--- config.mk ---
export PLATFORM = ihp-sg13g2
export DESIGN_NAME = rv32_fetch_unit
export DESIGN_NICKNAME = d
export VERILOG_FILES = /design/src/rtl/rv32_pkg.sv /design/src/rtl/rv32_fetch_unit.sv
export SDC_FILE = /design/constraint.sdc
export NUM_CORES = 1
export LEC_CHECK = 0
export ABC_AREA = 1
export BUFFER_PORTS_ARGS = -buffer_cell sg13g2_buf_1
export CORE_MARGIN = 20
export CORE_UTILIZATION = 45
export CTS_BUF_LIST = sg13g2_buf_2
export DETAILED_ROUTE_END_ITERATION = 8
export PLACE_DENSITY = 0.72
export SLEW_MARGIN = 20
export SYNTH_ARGS = -nofsm -noshare
export SYNTH_HDL_FRONTEND = slang
export SYNTH_SLANG_ARGS = --single-unit
--- constraint.sdc ---
create_clock -name clk -period 7 [get_ports clk]
set_clock_uncertainty 0.15 [all_clocks]
set_input_delay 1.05 -clock clk [delete_from_list [all_inputs] [get_ports clk]]
set_output_delay 1.05 -clock clk [all_outputs]
set_load 0.005 [all_outputs]
--- src/rtl/rv32_pkg.sv ---
// rv32_pkg: shared constants and types for the rv32 front end
package rv32_pkg;
  localparam logic [31:0] NOP_INST = 32'h0000_0013;
  localparam logic [1:0] FC_NONE = 2'b00;
  localparam logic [1:0] FC_MISALIGN = 2'b01;
  localparam logic [1:0] FC_RANGE = 2'b10;
  typedef enum logic [1:0] {
    BOOT = 2'd0,
    RUN = 2'd1,
    FAULT = 2'd2
  } fetch_state_e;
endpackage

--- src/rtl/rv32_fetch_unit.sv ---
// rv32_fetch_unit: RV32I instruction fetch, owns the PC and feeds decode over valid/ready
// ports: clk/rst (async high); imem_a/imem_en/imem_rd combinational memory read;
// inst_valid/inst_ready/inst/inst_pc to decode; redirect_valid/redirect_pc from execute;
// fault/fault_cause/fault_pc sticky fault report; fetch_count accepted-instruction counter
module rv32_fetch_unit
  import rv32_pkg::*;
#(
  parameter logic [31:0] RESET_PC = 32'h0000_0000,
  parameter int IMEM_DEPTH = 1024,
  parameter logic [31:0] NOP_INST = rv32_pkg::NOP_INST
) (
  input  logic        clk,
  input  logic        rst,
  output logic [31:0] imem_a,
  output logic        imem_en,
  input  logic [31:0] imem_rd,
  output logic        inst_valid,
  input  logic        inst_ready,
  output logic [31:0] inst,
  output logic [31:0] inst_pc,
  input  logic        redirect_valid,
  input  logic [31:0] redirect_pc,
  output logic        fault,
  output logic [1:0]  fault_cause,
  output logic [31:0] fault_pc,
  output logic [31:0] fetch_count
);
  localparam logic [31:0] DEPTH_W = 32'(IMEM_DEPTH);
  fetch_state_e state_q, state_d;
  logic [31:0] pc_q, pc_d, inst_q, inst_d, inst_pc_q, inst_pc_d;
  logic [31:0] fault_pc_q, fault_pc_d, fetch_count_q, fetch_count_d;
  logic [1:0] fault_cause_q, fault_cause_d;
  logic inst_valid_q, inst_valid_d, fault_q, fault_d;
  logic run, in_range, room, xfer, fetch_go;
  assign run = state_q == RUN;
  assign in_range = {2'b00, pc_q[31:2]} < DEPTH_W;
  // output register can take a new word this cycle
  assign room = !inst_valid_q || inst_ready;
  assign xfer = inst_valid_q && inst_ready;
  assign fetch_go = run && !redirect_valid && room && in_range;
  assign imem_a = pc_q;
  assign imem_en = fetch_go;
  assign inst_valid = inst_valid_q;
  assign inst = inst_q;
  assign inst_pc = inst_pc_q;
  assign fault = fault_q;
  assign fault_cause = fault_cause_q;
  assign fault_pc = fault_pc_q;
  assign fetch_count = fetch_count_q;
  always_comb begin
    state_d = state_q == BOOT ? RUN : state_q;
    pc_d = pc_q;
    inst_d = xfer ? NOP_INST : inst_q;
    inst_pc_d = inst_pc_q;
    inst_valid_d = xfer ? 1'b0 : inst_valid_q;
    fault_d = fault_q;
    fault_cause_d = fault_cause_q;
    fault_pc_d = fault_pc_q;
    // a handshake in a redirect cycle still counts; the flush below follows it
    fetch_count_d = fetch_count_q + {31'd0, xfer};
    if (run && redirect_valid) begin
      inst_valid_d = 1'b0;
      inst_d = NOP_INST;
      if (redirect_pc[1:0] == 2'b00) begin
        pc_d = redirect_pc;
      end else begin
        state_d = FAULT;
        fault_d = 1'b1;
        fault_cause_d = FC_MISALIGN;
        fault_pc_d = redirect_pc;
      end
    end else if (fetch_go) begin
      inst_d = imem_rd;
      inst_pc_d = pc_q;
      inst_valid_d = 1'b1;
      pc_d = pc_q + 32'd4;
    end else if (run && room && !in_range) begin
      state_d = FAULT;
      fault_d = 1'b1;
      fault_cause_d = FC_RANGE;
      fault_pc_d = pc_q;
    end
  end
  always_ff @(posedge clk or posedge rst) begin
    if (rst) begin
      state_q <= BOOT;
      pc_q <= RESET_PC;
      inst_q <= NOP_INST;
      inst_pc_q <= '0;
      inst_valid_q <= 1'b0;
      fault_q <= 1'b0;
      fault_cause_q <= FC_NONE;
      fault_pc_q <= '0;
      fetch_count_q <= '0;
    end else begin
      state_q <= state_d;
      pc_q <= pc_d;
      inst_q <= inst_d;
      inst_pc_q <= inst_pc_d;
      inst_valid_q <= inst_valid_d;
      fault_q <= fault_d;
      fault_cause_q <= fault_cause_d;
      fault_pc_q <= fault_pc_d;
      fetch_count_q <= fetch_count_d;
    end
  end
endmodule
==> results_dict.tcl, run 1 <==
set metrics [dict create \
    status "finished, violations left" \
    violations "max-fanout violations" \
    yosysSeqAreaShare_pct 63.4 \
    synthTopCellsByArea "dfrbpq_1 (63%), o21ai_1 (5.4%), a21oi_1 (5.2%)" \
    path_cells "buf_1 > nand2_2 > nor2b_2 > nand2_2 > nor2b_2 > nand2_2 > nor2b_2 > nand2_2 > nor2b_2 > nand4_1 > nor3_2 > nand4_1 > nor2_2 > nand2_2 > nor2b_2 > nand3_1 > nor3_2 > nand3_1 > nand2_1 > nand2_1" \
    post-cts-setup-buffer-count 0 \
    synth_nets 791 \
    finalCriticalPeriod_ns 3.26 \
    cp-endpoint "fetch_count[31]" \
    min_path_type "flip-flop to flip-flop" \
    cellPowerDensity_nw_per_um2 160 \
    yosysWarnings 1 \
    drive_gt1_share_pct 5.94 \
    ir_drop_uv 1270 \
    multiInputGateArea_um2 3930 \
    maxSlewViolCount 0 \
    start_util_pct 46.8 \
    synth_cell_types 24 \
    first_pass_iters 4 \
    cp_max_fo 7 \
    maxCapViolCount 0 \
    synth.most_common_cell "dfrbpq_1" \
    crit_path_top_delay_cell "nand4_1" \
    avgRoutedWirePerCell_um 27.3 \
    htree_levels 5 \
    vias 5805 \
    drv_fanout 1 \
    grt_util_all_layers_pct 8.57 \
    rr_startpoint "inst_valid" \
    grt_pass1_vias 5947 \
    crit_arrival_ns 3.43 \
    antenna_found_initial 0 \
    die_area_um2 43600 \
    finalHoldViolations 0 \
    fin_tns_setup_ns 0 \
    hpwl_um 22900 \
    p_leak_nw 829 \
    yosysTopAreaCell "dfrbpq_1" \
    finalSetupViolCount 0 \
    ant_nets 0 \
    grt_overflow_total 0 \
    io_pins 233 \
    worst_pin_slew_ns 0.352 \
    slew_headroom_pct 86.0 \
    tap_cells 0 \
    ff2ff_setup_slack_ns 4.21 \
    drc 0 \
    critPathLaunch "inst_ready" \
    port-buffer-count 232 \
    slowest_delay_ns 0.27 \
    ys_ff_latch 166 \
    ctsHoldBuffers 0 \
    clk_latency_ns 0.45 \
    cts_tree "done" \
    register_area_um2 8130 \
    nNetsFinal 1107 \
    cts_sinks 166 \
    grt_max_degree 17 \
    worstRegToRegCells 19 \
    dpl.cell_count 988 \
    cts_resized 0 \
    rsz0062_at_grt "false" \
    grt_pass1_wl_um 42300 \
    dieWidth_um 209 \
    syn_area_per_cell_um2 17.7 \
    p_total_mw 2.43 \
    reg2reg_to "fetch_count[31]" \
    synth_ff_type "dfrbpq_1" \
    area_delta_synth_final_pct 18.7 \
    synth_top_area_share_pct 63.4 \
    row_count 43 \
    clockRootBuffer "buf_2" \
    critPathKind "input pin to flip-flop" \
    netlist_area_um2 12800 \
    required_ns 7.18 \
    cts_buffer_depth 3 \
    synthCells 723 \
    numCtsBuffers 49 \
    gp_congestion 0.613 \
    die-height_um 209 \
    drt-total-wl_um 28400 \
    antennaDiodeCount 0 \
    synth_commonest_cells "dfrbpq_1 (166), inv_1 (91), nand2_1 (89)" \
    finalNonFillerCells 1043 \
    crit_path_end_kind "flip-flop" \
    fin_crit_sh_pct 46.5 \
    fillCellCount 1506 \
    fmax_mhz 307 \
    cts.clk_slew.worst_paths_ns 0.06 \
    post-route-util_pct 55.6 \
    first_iter_violations 247 \
    core_area_um2 27400 \
    via_per_inst 5.57 \
    cp-start-kind "input pin" \
]
==> worst min-delay path by stage <==
stage / start / end / slack, ns / cells past startpoint
6_report: inst_pc[24] / inst_pc[24] / 0.13 / 1
5_1_grt: inst_pc[19] / inst_pc[19] / 0.14 / 1
4_1_cts: inst_pc[27] / inst_pc[27] / 0.13 / 1
3_5_place_dp: inst_pc[27] / inst_pc[27] / 0.12 / 1
3_3_place_gp: inst_pc[17] / inst_pc[17] / 0.11 / 1
2_1_floorplan: inst_pc[12] / inst_pc[12] / 0.11 / 1
==> cells in the final DEF, fill, tap and decap left out, types with 8 or more instances in the layout <==
master    synthesis  final
a21o_1            9      9
a21oi_1          73     73
buf_1            35    301
buf_2             0     49
dfrbpq_1        166    166
inv_1            91     97
nand2_1          89     89
nand3_1          17     17
nand4_1          11     11
nor2_1           63     63
nor2b_1          23     23
nor3_1            8      8
o21ai_1          77     77
xnor2_1          15     15
xor2_1           11     11
==> per-layer routing <==
layer | vias up | routed length (um) | GRT usage [%]
Metal2 | 2635 | 13600 | 18.8
Metal3 | 78 | 14600 | 15.7
Metal5 | - | 2 | 0
Metal1 | 3090 | - | -
Metal4 | 2 | 283 | 0
==> worst max-delay path, delay by kind of cell <==
kind / cells / cell delay [ns]
buffers and inverters: 1 / 0.08
and+or+nand+nor: 19 / 2.32
==> per-stage QoR <==
stage	worst slack (ns)	hold slack [ns]	cell area [um^2]
floorplan	2.77	0.115	12800
global placement	3.49	0.114	14700
detailed placement	3.31	0.115	14700
CTS	3.79	0.131	15200
global route	3.57	0.139	15200
finish	3.74	0.129	15200
==> flip-flops by register name, summed over array words and instances, names as in the netlist <==
register / count
fault_pc: 32
fetch_count: 32
imem_a: 32
inst: 32
inst_pc: 32
fault_cause: 2
state_q: 2
fault: 1
inst_valid: 1
==> report_power, final <==
group	switching, mW	total (mW)	internal [mW]
clock	0.217	0.358	0.141
combinational	0.250	0.430	0.180
sequential	0.0908	1.64	1.55
==> area by class of cell <==
cell class              count  area share (%)
clock buffers              49            2.92
clock inverters             6           0.215
repair buffers            301            14.4
multi-input cells         430            25.8
flip-flops and latches    166            53.4
inverters                  91            3.25
==> cells by family (layout without fill, tap and decap cells) <==
group | count (synthesis) | count (layout) | synth area share, %
AOI/OAI and AO/OA | 163 | 163 | 11.8
muxes | 6 | 6 | 0.849
buffers and inverters | 127 | 447 | 5.96
xor gates and xnor gates | 26 | 26 | 2.94
DFF | 166 | 166 | 63.4
and+or+nand+nor | 235 | 235 | 15.0
Note: power is estimated with default switching activity, not from simulation.
==> run 2: changes to the inputs <==
==> constraint.sdc (replaced) <==
create_clock -name clk -period 3.3 [get_ports clk]
set_clock_uncertainty 0.15 [all_clocks]
set_input_delay 0.495 -clock clk [delete_from_list [all_inputs] [get_ports clk]]
set_output_delay 0.495 -clock clk [all_outputs]
set_load 0.005 [all_outputs]
==> run 2 against run 1 <==
Against the previous run: the run still ends with max-fanout violations unresolved; non-clock buffer count up 12; first-iteration DRC count shrank 15%; global-route usage grew 0.097 points; sequential power increased by 110%; design area grew 0.94%; die area did not move; final cell count up 1.2%; hold slack worse by 0.067 ns; wire length up 0.91%; critical path depth is 1 lower; count of clock-buffer cells in the layout stayed put; critical path type is now flip-flop to flip-flop.
==> results_dict.tcl, run 2 (same netlist as run 1, synthesis figures left out) <==
set metrics [dict create \
    status "finished, violations left" \
    violations "max-fanout violations" \
    post-cts-setup-buffer-count 0 \
    antenna_found_initial 0 \
    row_count 43 \
    grt_util_all_layers_pct 8.66 \
    placed_cell_area_um2 14800 \
    drv_fanout 1 \
    antennaDiodeCount 0 \
    cp-start-kind "flip-flop" \
    cp_max_fo 7 \
    area_delta_synth_final_pct 19.8 \
    holdPathEnd "inst[10]" \
    start_util_pct 46.8 \
    tap_cells 0 \
    maxCapViolCount 0 \
    fmax_mhz 381 \
    worstRegToRegCells 19 \
    via_per_inst 5.60 \
    die_area_um2 43600 \
    cellPowerDensity_nw_per_um2 337 \
    ant_nets 0 \
    worstHoldPathCells 3 \
    layout_common_cells "buf_1 (307), dfrbpq_1 (166), inv_1 (96)" \
    finalHoldViolations 0 \
    required_ns 3.49 \
    nNetsFinal 1119 \
    grt_pass1_wl_um 43400 \
    rsz0062_at_grt "false" \
    crit_path_top_delay_cell "nand4_1" \
    reg2reg_to "fetch_count[31]" \
    wl_metal3_um 14600 \
    fin_tns_setup_ns 0 \
    maxSlewViolCount 0 \
    wl_metal4_um 242 \
    internal-power_mw 3.98 \
    gp_congestion 0.612 \
    path_cells "nand2_2 > nor2b_2 > nand2_2 > nor2b_2 > nand2_2 > nor2b_2 > nand2_2 > nor2b_2 > nand4_1 > nor3_2 > nand4_1 > nor2_2 > nand2_2 > nor2b_2 > nand3_1 > nor3_2 > nand3_1 > nand2_1 > nand2_1" \
    comb_power_share_pct 17.8 \
    drive_gt1_share_pct 5.97 \
    hpwl_um 23100 \
    vias 5912 \
    rr_startpoint "inst_valid" \
    grt_pass1_vias 6202 \
    ir_drop_uv 6820 \
    drt-total-wl_um 28700 \
    sequentialPowerShare_pct 67.4 \
    first_iter_violations 211 \
    p_leak_nw 820 \
    avgRoutedWirePerCell_um 27.2 \
    hold_start "imem_rd[10]" \
    p_sw_mw 1.20 \
    final_common_cell "buf_1" \
    metal2_length_um 13800 \
    min_path_type "input pin to flip-flop" \
    fillCellCount 1494 \
    cts_sinks 166 \
    final_area_um2 15400 \
    p_clk_share_pct 14.8 \
    grt_max_degree 17 \
    cts_buffer_depth 3 \
    crit_arrival_ns 2.82 \
    fin_crit_sh_pct 79.6 \
    slowest_delay_ns 0.24 \
    cts.clk_slew.worst_paths_ns 0.06 \
    worst_pin_slew_ns 0.276 \
    finalCriticalPeriod_ns 2.63 \
    port-buffer-count 232 \
    power.share.switching_pct 23.1 \
    htree_levels 5 \
    core_area_um2 27400 \
    grt_overflow_total 0 \
    clockRootBuffer "buf_2" \
    first_pass_iters 4 \
    io_pins 233 \
    crit_path_end_kind "flip-flop" \
    dieWidth_um 209 \
    clk_latency_ns 0.46 \
    numCtsBuffers 49 \
    finalSetupViolCount 0 \
    cts_tree "done" \
    critPathKind "flip-flop to flip-flop" \
    ff2ff_setup_slack_ns 0.67 \
    die-height_um 209 \
    drc 0 \
    slew_headroom_pct 89.0 \
]
[run 2: changes by cell type in the layout (fill, tap and decap cells not counted)]
cell and delta:
buf_1 +6, dlygate4sd3_1 +6, inv_2 +1, inv_1 -1
[run 2: how the worst max path moves through the flow]
stage / slack [ns] / startpoint / cells past startpoint / end
final: 0.67 / inst_valid / 19 / fetch_count[31]
after global routing: 0.39 / inst_valid / 19 / fetch_count[30]
after CTS: 0.67 / imem_a[28] / 7 / imem_en
after detailed placement: 0.35 / inst_ready / 20 / fetch_count[31]
after global placement: 0.48 / inst_ready / 20 / fetch_count[31]
after floorplan: 0.70 / inst_ready / 20 / fetch_count[31]
[run 2: repair_timing]
item / 4_1_cts / 5_1_grt
hold buffers: 0 / 6
hold endpoints to repair: 0 / 6
gates resized for setup: 0 / 0
[run 2: stage by stage]
step                std cells  hold slack (ns)  util (%)  setup slack, ns  total power [mW]
floorplan                 723            0.115         -            0.702              3.98
finish                   1055           0.0621      56.1            0.673              5.17
global placement          994            0.113      54.0            0.477              4.45
CTS                      1049           0.0333      55.7            0.675              5.20
detailed placement        994            0.115      54.0            0.350              4.46
global route             1055         0.000205      56.1            0.389              5.43
[run 2: final cells by class]
class	instances	area (um^2)	area share, %
Inverter	91	497	3.24
Timing Repair Buffer	313	2330	15.1
Multi-Input combinational cell	430	3930	25.6
Clock buffer	49	445	2.89
Clock inverter	6	32.7	0.213
Sequential cell	166	8130	52.9
[run 2: metal layers]
layer	vias to the layer above	share of wire, %	GRT usage, %
Metal1	3118	-	-
Metal2	2738	48	19.2
Metal3	56	51	15.8
Metal4	0	0.84	0.0201
Metal5	-	0	0
[run 2: power by group through the flow]
stage	Combinational (mW)	Clock (mW)	Sequential, mW
final	0.921	0.764	3.49
after global routing	1.04	0.864	3.52
after CTS	0.932	0.774	3.49
after detailed placement	0.930	0	3.53
after global placement	0.913	0	3.53
after floorplan	0.479	0	3.50
[run 2: critical path: cells and delay by family, from the launching register on]
family / cells / cell delay [ns]
and+or+nand+nor: 19 / 2.15
DFF: 1 / 0.22
==> run 3: changes to the inputs <==
--- a/config.mk
+++ b/config.mk
@@ -11,7 +11,7 @@
 export CORE_UTILIZATION = 45
 export CTS_BUF_LIST = sg13g2_buf_2
 export DETAILED_ROUTE_END_ITERATION = 8
-export PLACE_DENSITY = 0.72
+export PLACE_DENSITY = 0.75
 export SLEW_MARGIN = 20
 export SYNTH_ARGS = -nofsm -noshare
 export SYNTH_HDL_FRONTEND = slang
==> constraint.sdc (replaced) <==
create_clock -name clk -period 2.2 [get_ports clk]
set_clock_uncertainty 0.15 [all_clocks]
set_input_delay 0.33 -clock clk [delete_from_list [all_inputs] [get_ports clk]]
set_output_delay 0.33 -clock clk [all_outputs]
set_load 0.005 [all_outputs]
==> run 3 against run 2 <==
Against the previous run: die area is the same; final cell count is 9.5% higher; critical path type unchanged; non-clock buffer count up 100; the flow still finishes with violations (max-fanout violations); total power is 52% higher; critical endpoint unchanged; worst setup slack worse by 0.62 ns; maximum frequency up 22%; highest routed layer unchanged; via count grew 8.5%; wire length grew 11%; register-to-register slack got worse by 0.62 ns; sequential share of layout area fell by 4.3 points.
==> results_dict.tcl, run 3 (same netlist as run 1, synthesis figures left out) <==
set metrics [dict create \
    status "finished, violations left" \
    violations "max-fanout violations" \
    clk_latency_ns 0.44 \
    row_count 43 \
    dieWidth_um 209 \
    critical_path_depth 20 \
    cts_sinks 166 \
    slew_headroom_pct 90.6 \
    tap_cells 0 \
    worstRegToRegCells 20 \
    p_leak_nw 763 \
    worst_pin_slew_ns 0.237 \
    antenna_found_initial 0 \
    cp-start-kind "flip-flop" \
    finalSetupViolCount 0 \
    crit_arrival_ns 2.31 \
    wl_metal3_um 15600 \
    grt_overflow_total 0 \
    area_delta_synth_final_pct 30.3 \
    ir_drop_uv 8300 \
    crit_path_top_delay_cell "dfrbpq_2" \
    antennaDiodeCount 0 \
    hpwl_um 23300 \
    p_sw_mw 1.84 \
    reg2reg_to "fetch_count[31]" \
    first_iter_violations 305 \
    core_area_um2 27400 \
    vias 6417 \
    drc 0 \
    drv_fanout 1 \
    cts_buffer_depth 3 \
    maxCapViolCount 0 \
    internal-power_mw 6.03 \
    fin_tns_setup_ns 0 \
    final_common_cell "buf_1" \
    via_per_inst 5.56 \
    cellPowerDensity_nw_per_um2 471 \
    path_cells "nand2_2 > nor2b_2 > nand2_2 > nor2b_2 > nand2_2 > nor2b_2 > nand2_2 > nor2b_2 > nand4_1 > nor3_2 > nand4_1 > nor2_2 > nand2_2 > nor2b_2 > nand3_1 > nor3_2 > buf_8 > nand3_1 > nand2_1 > nand2_1" \
    die_area_um2 43600 \
    sequentialPowerShare_pct 66.3 \
    fin_crit_sh_pct 97.7 \
    fmax_mhz 465 \
    grt_max_degree 17 \
    crit_family "simple AND/OR/NAND/NOR gates" \
    drive_gt1_share_pct 7.45 \
    htree_levels 5 \
    first_pass_iters 4 \
    critPathBufInv 1 \
    cts.clk_slew.worst_paths_ns 0.06 \
    drt-total-wl_um 31900 \
    clockRootBuffer "buf_2" \
    cp_max_fo 7 \
    power.share.switching_pct 23.4 \
    critPathKind "flip-flop to flip-flop" \
    comb_power_share_pct 19.0 \
    grt_pass1_vias 6659 \
    critPathLaunch "inst_valid" \
    gp_congestion 0.608 \
    grt_pass1_wl_um 47600 \
    cp-endpoint "fetch_count[31]" \
    metal2_length_um 15400 \
    rr_startpoint "inst_valid" \
    postLayoutSetupSlackWorst_ns 0.0506 \
    numCtsBuffers 49 \
    avgRoutedWirePerCell_um 27.6 \
    holdWs_ns 0.0666 \
    p_clk_share_pct 14.6 \
    finalCriticalPeriod_ns 2.15 \
    start_util_pct 46.8 \
    ant_nets 0 \
    cts_tree "done" \
    finalHoldViolations 0 \
    crit_path_end_kind "flip-flop" \
    port-buffer-count 232 \
    place_ws_ns -0.180 \
    required_ns 2.36 \
    ff2ff_setup_slack_ns 0.05 \
    wl_metal4_um 877 \
    min_path_type "input pin to flip-flop" \
    finalNonFillerCells 1155 \
    maxSlewViolCount 0 \
    rsz0062_at_grt "true" \
    die-height_um 209 \
    dpl.cell_count 1017 \
    io_pins 233 \
    layout_common_cells "buf_1 (343), dfrbpq_1 (164), inv_1 (93)" \
    grt_util_all_layers_pct 9.56 \
    slowest_delay_ns 0.20 \
    nNetsFinal 1219 \
]
-- run 3: layer usage --
| layer | GRT usage, % | vias up | part of all wire [%] |
|---|---|---|---|
| Metal1 | - | 3318 | - |
| Metal5 | 0 | - | 0 |
| Metal3 | 16.5 | 125 | 49 |
| Metal4 | 0.352 | 0 | 2.8 |
| Metal2 | 21.9 | 2974 | 48 |
-- run 3: worst min path at each step --
stage | start | endpoint | slack (ns) | depth (start not counted)
2_1_floorplan | inst_pc[12] | inst_pc[12] | 0.11 | 1
6_report | redirect_pc[2] | imem_a[2] | 0.07 | 5
3_3_place_gp | inst_pc[13] | inst_pc[13] | 0.11 | 1
5_1_grt | redirect_pc[31] | imem_a[31] | 0.004 | 4
4_1_cts | inst_ready | fetch_count[3] | 0.0003 | 6
3_5_place_dp | inst_pc[13] | inst_pc[13] | 0.11 | 1
-- run 3: area by class of cell --
class / instances / area (um^2)
multi-input combinational: 430 / 3990
sequential: 166 / 8140
fill: 1404 / 10700
clock inverter: 6 / 32.7
timing repair buffer: 413 / 3610
inverter: 91 / 503
clock buffer: 49 / 445
-- run 3: tightest hold or removal path: cells and delay by family --
kind	cells	cell delay, ns
AOI/OAI and AO/OA	2	0.08
buffers and inverters	1	0.07
and+or+nand+nor	2	0.12
-- run 3: per-stage QoR --
step           utilization, %  cell area [um^2]  power (mW)
2_1_floorplan               -             12800        5.97
3_5_place_dp             54.6             15000        6.70
5_1_grt                  61.0             16700        8.29
6_report                 61.0             16700        7.88
3_3_place_gp             54.6             15000        6.67
4_1_cts                  60.3             16500        7.89
-- run 3: timing repair --
action,CTS,global route
endpoints found under the hold margin,76,5
setup buffers,14,8
resized for setup,4,14
setup endpoints to repair,5,15
hold buffers,58,4
pin swaps,5,4
-- run 3: power by group through the flow --
stage	Combinational (mW)	Sequential [mW]	Clock, mW
2_1_floorplan	0.719	5.25	0
3_3_place_gp	1.39	5.28	0
3_5_place_dp	1.41	5.29	0
4_1_cts	1.49	5.22	1.18
5_1_grt	1.69	5.27	1.33
6_report	1.50	5.23	1.15
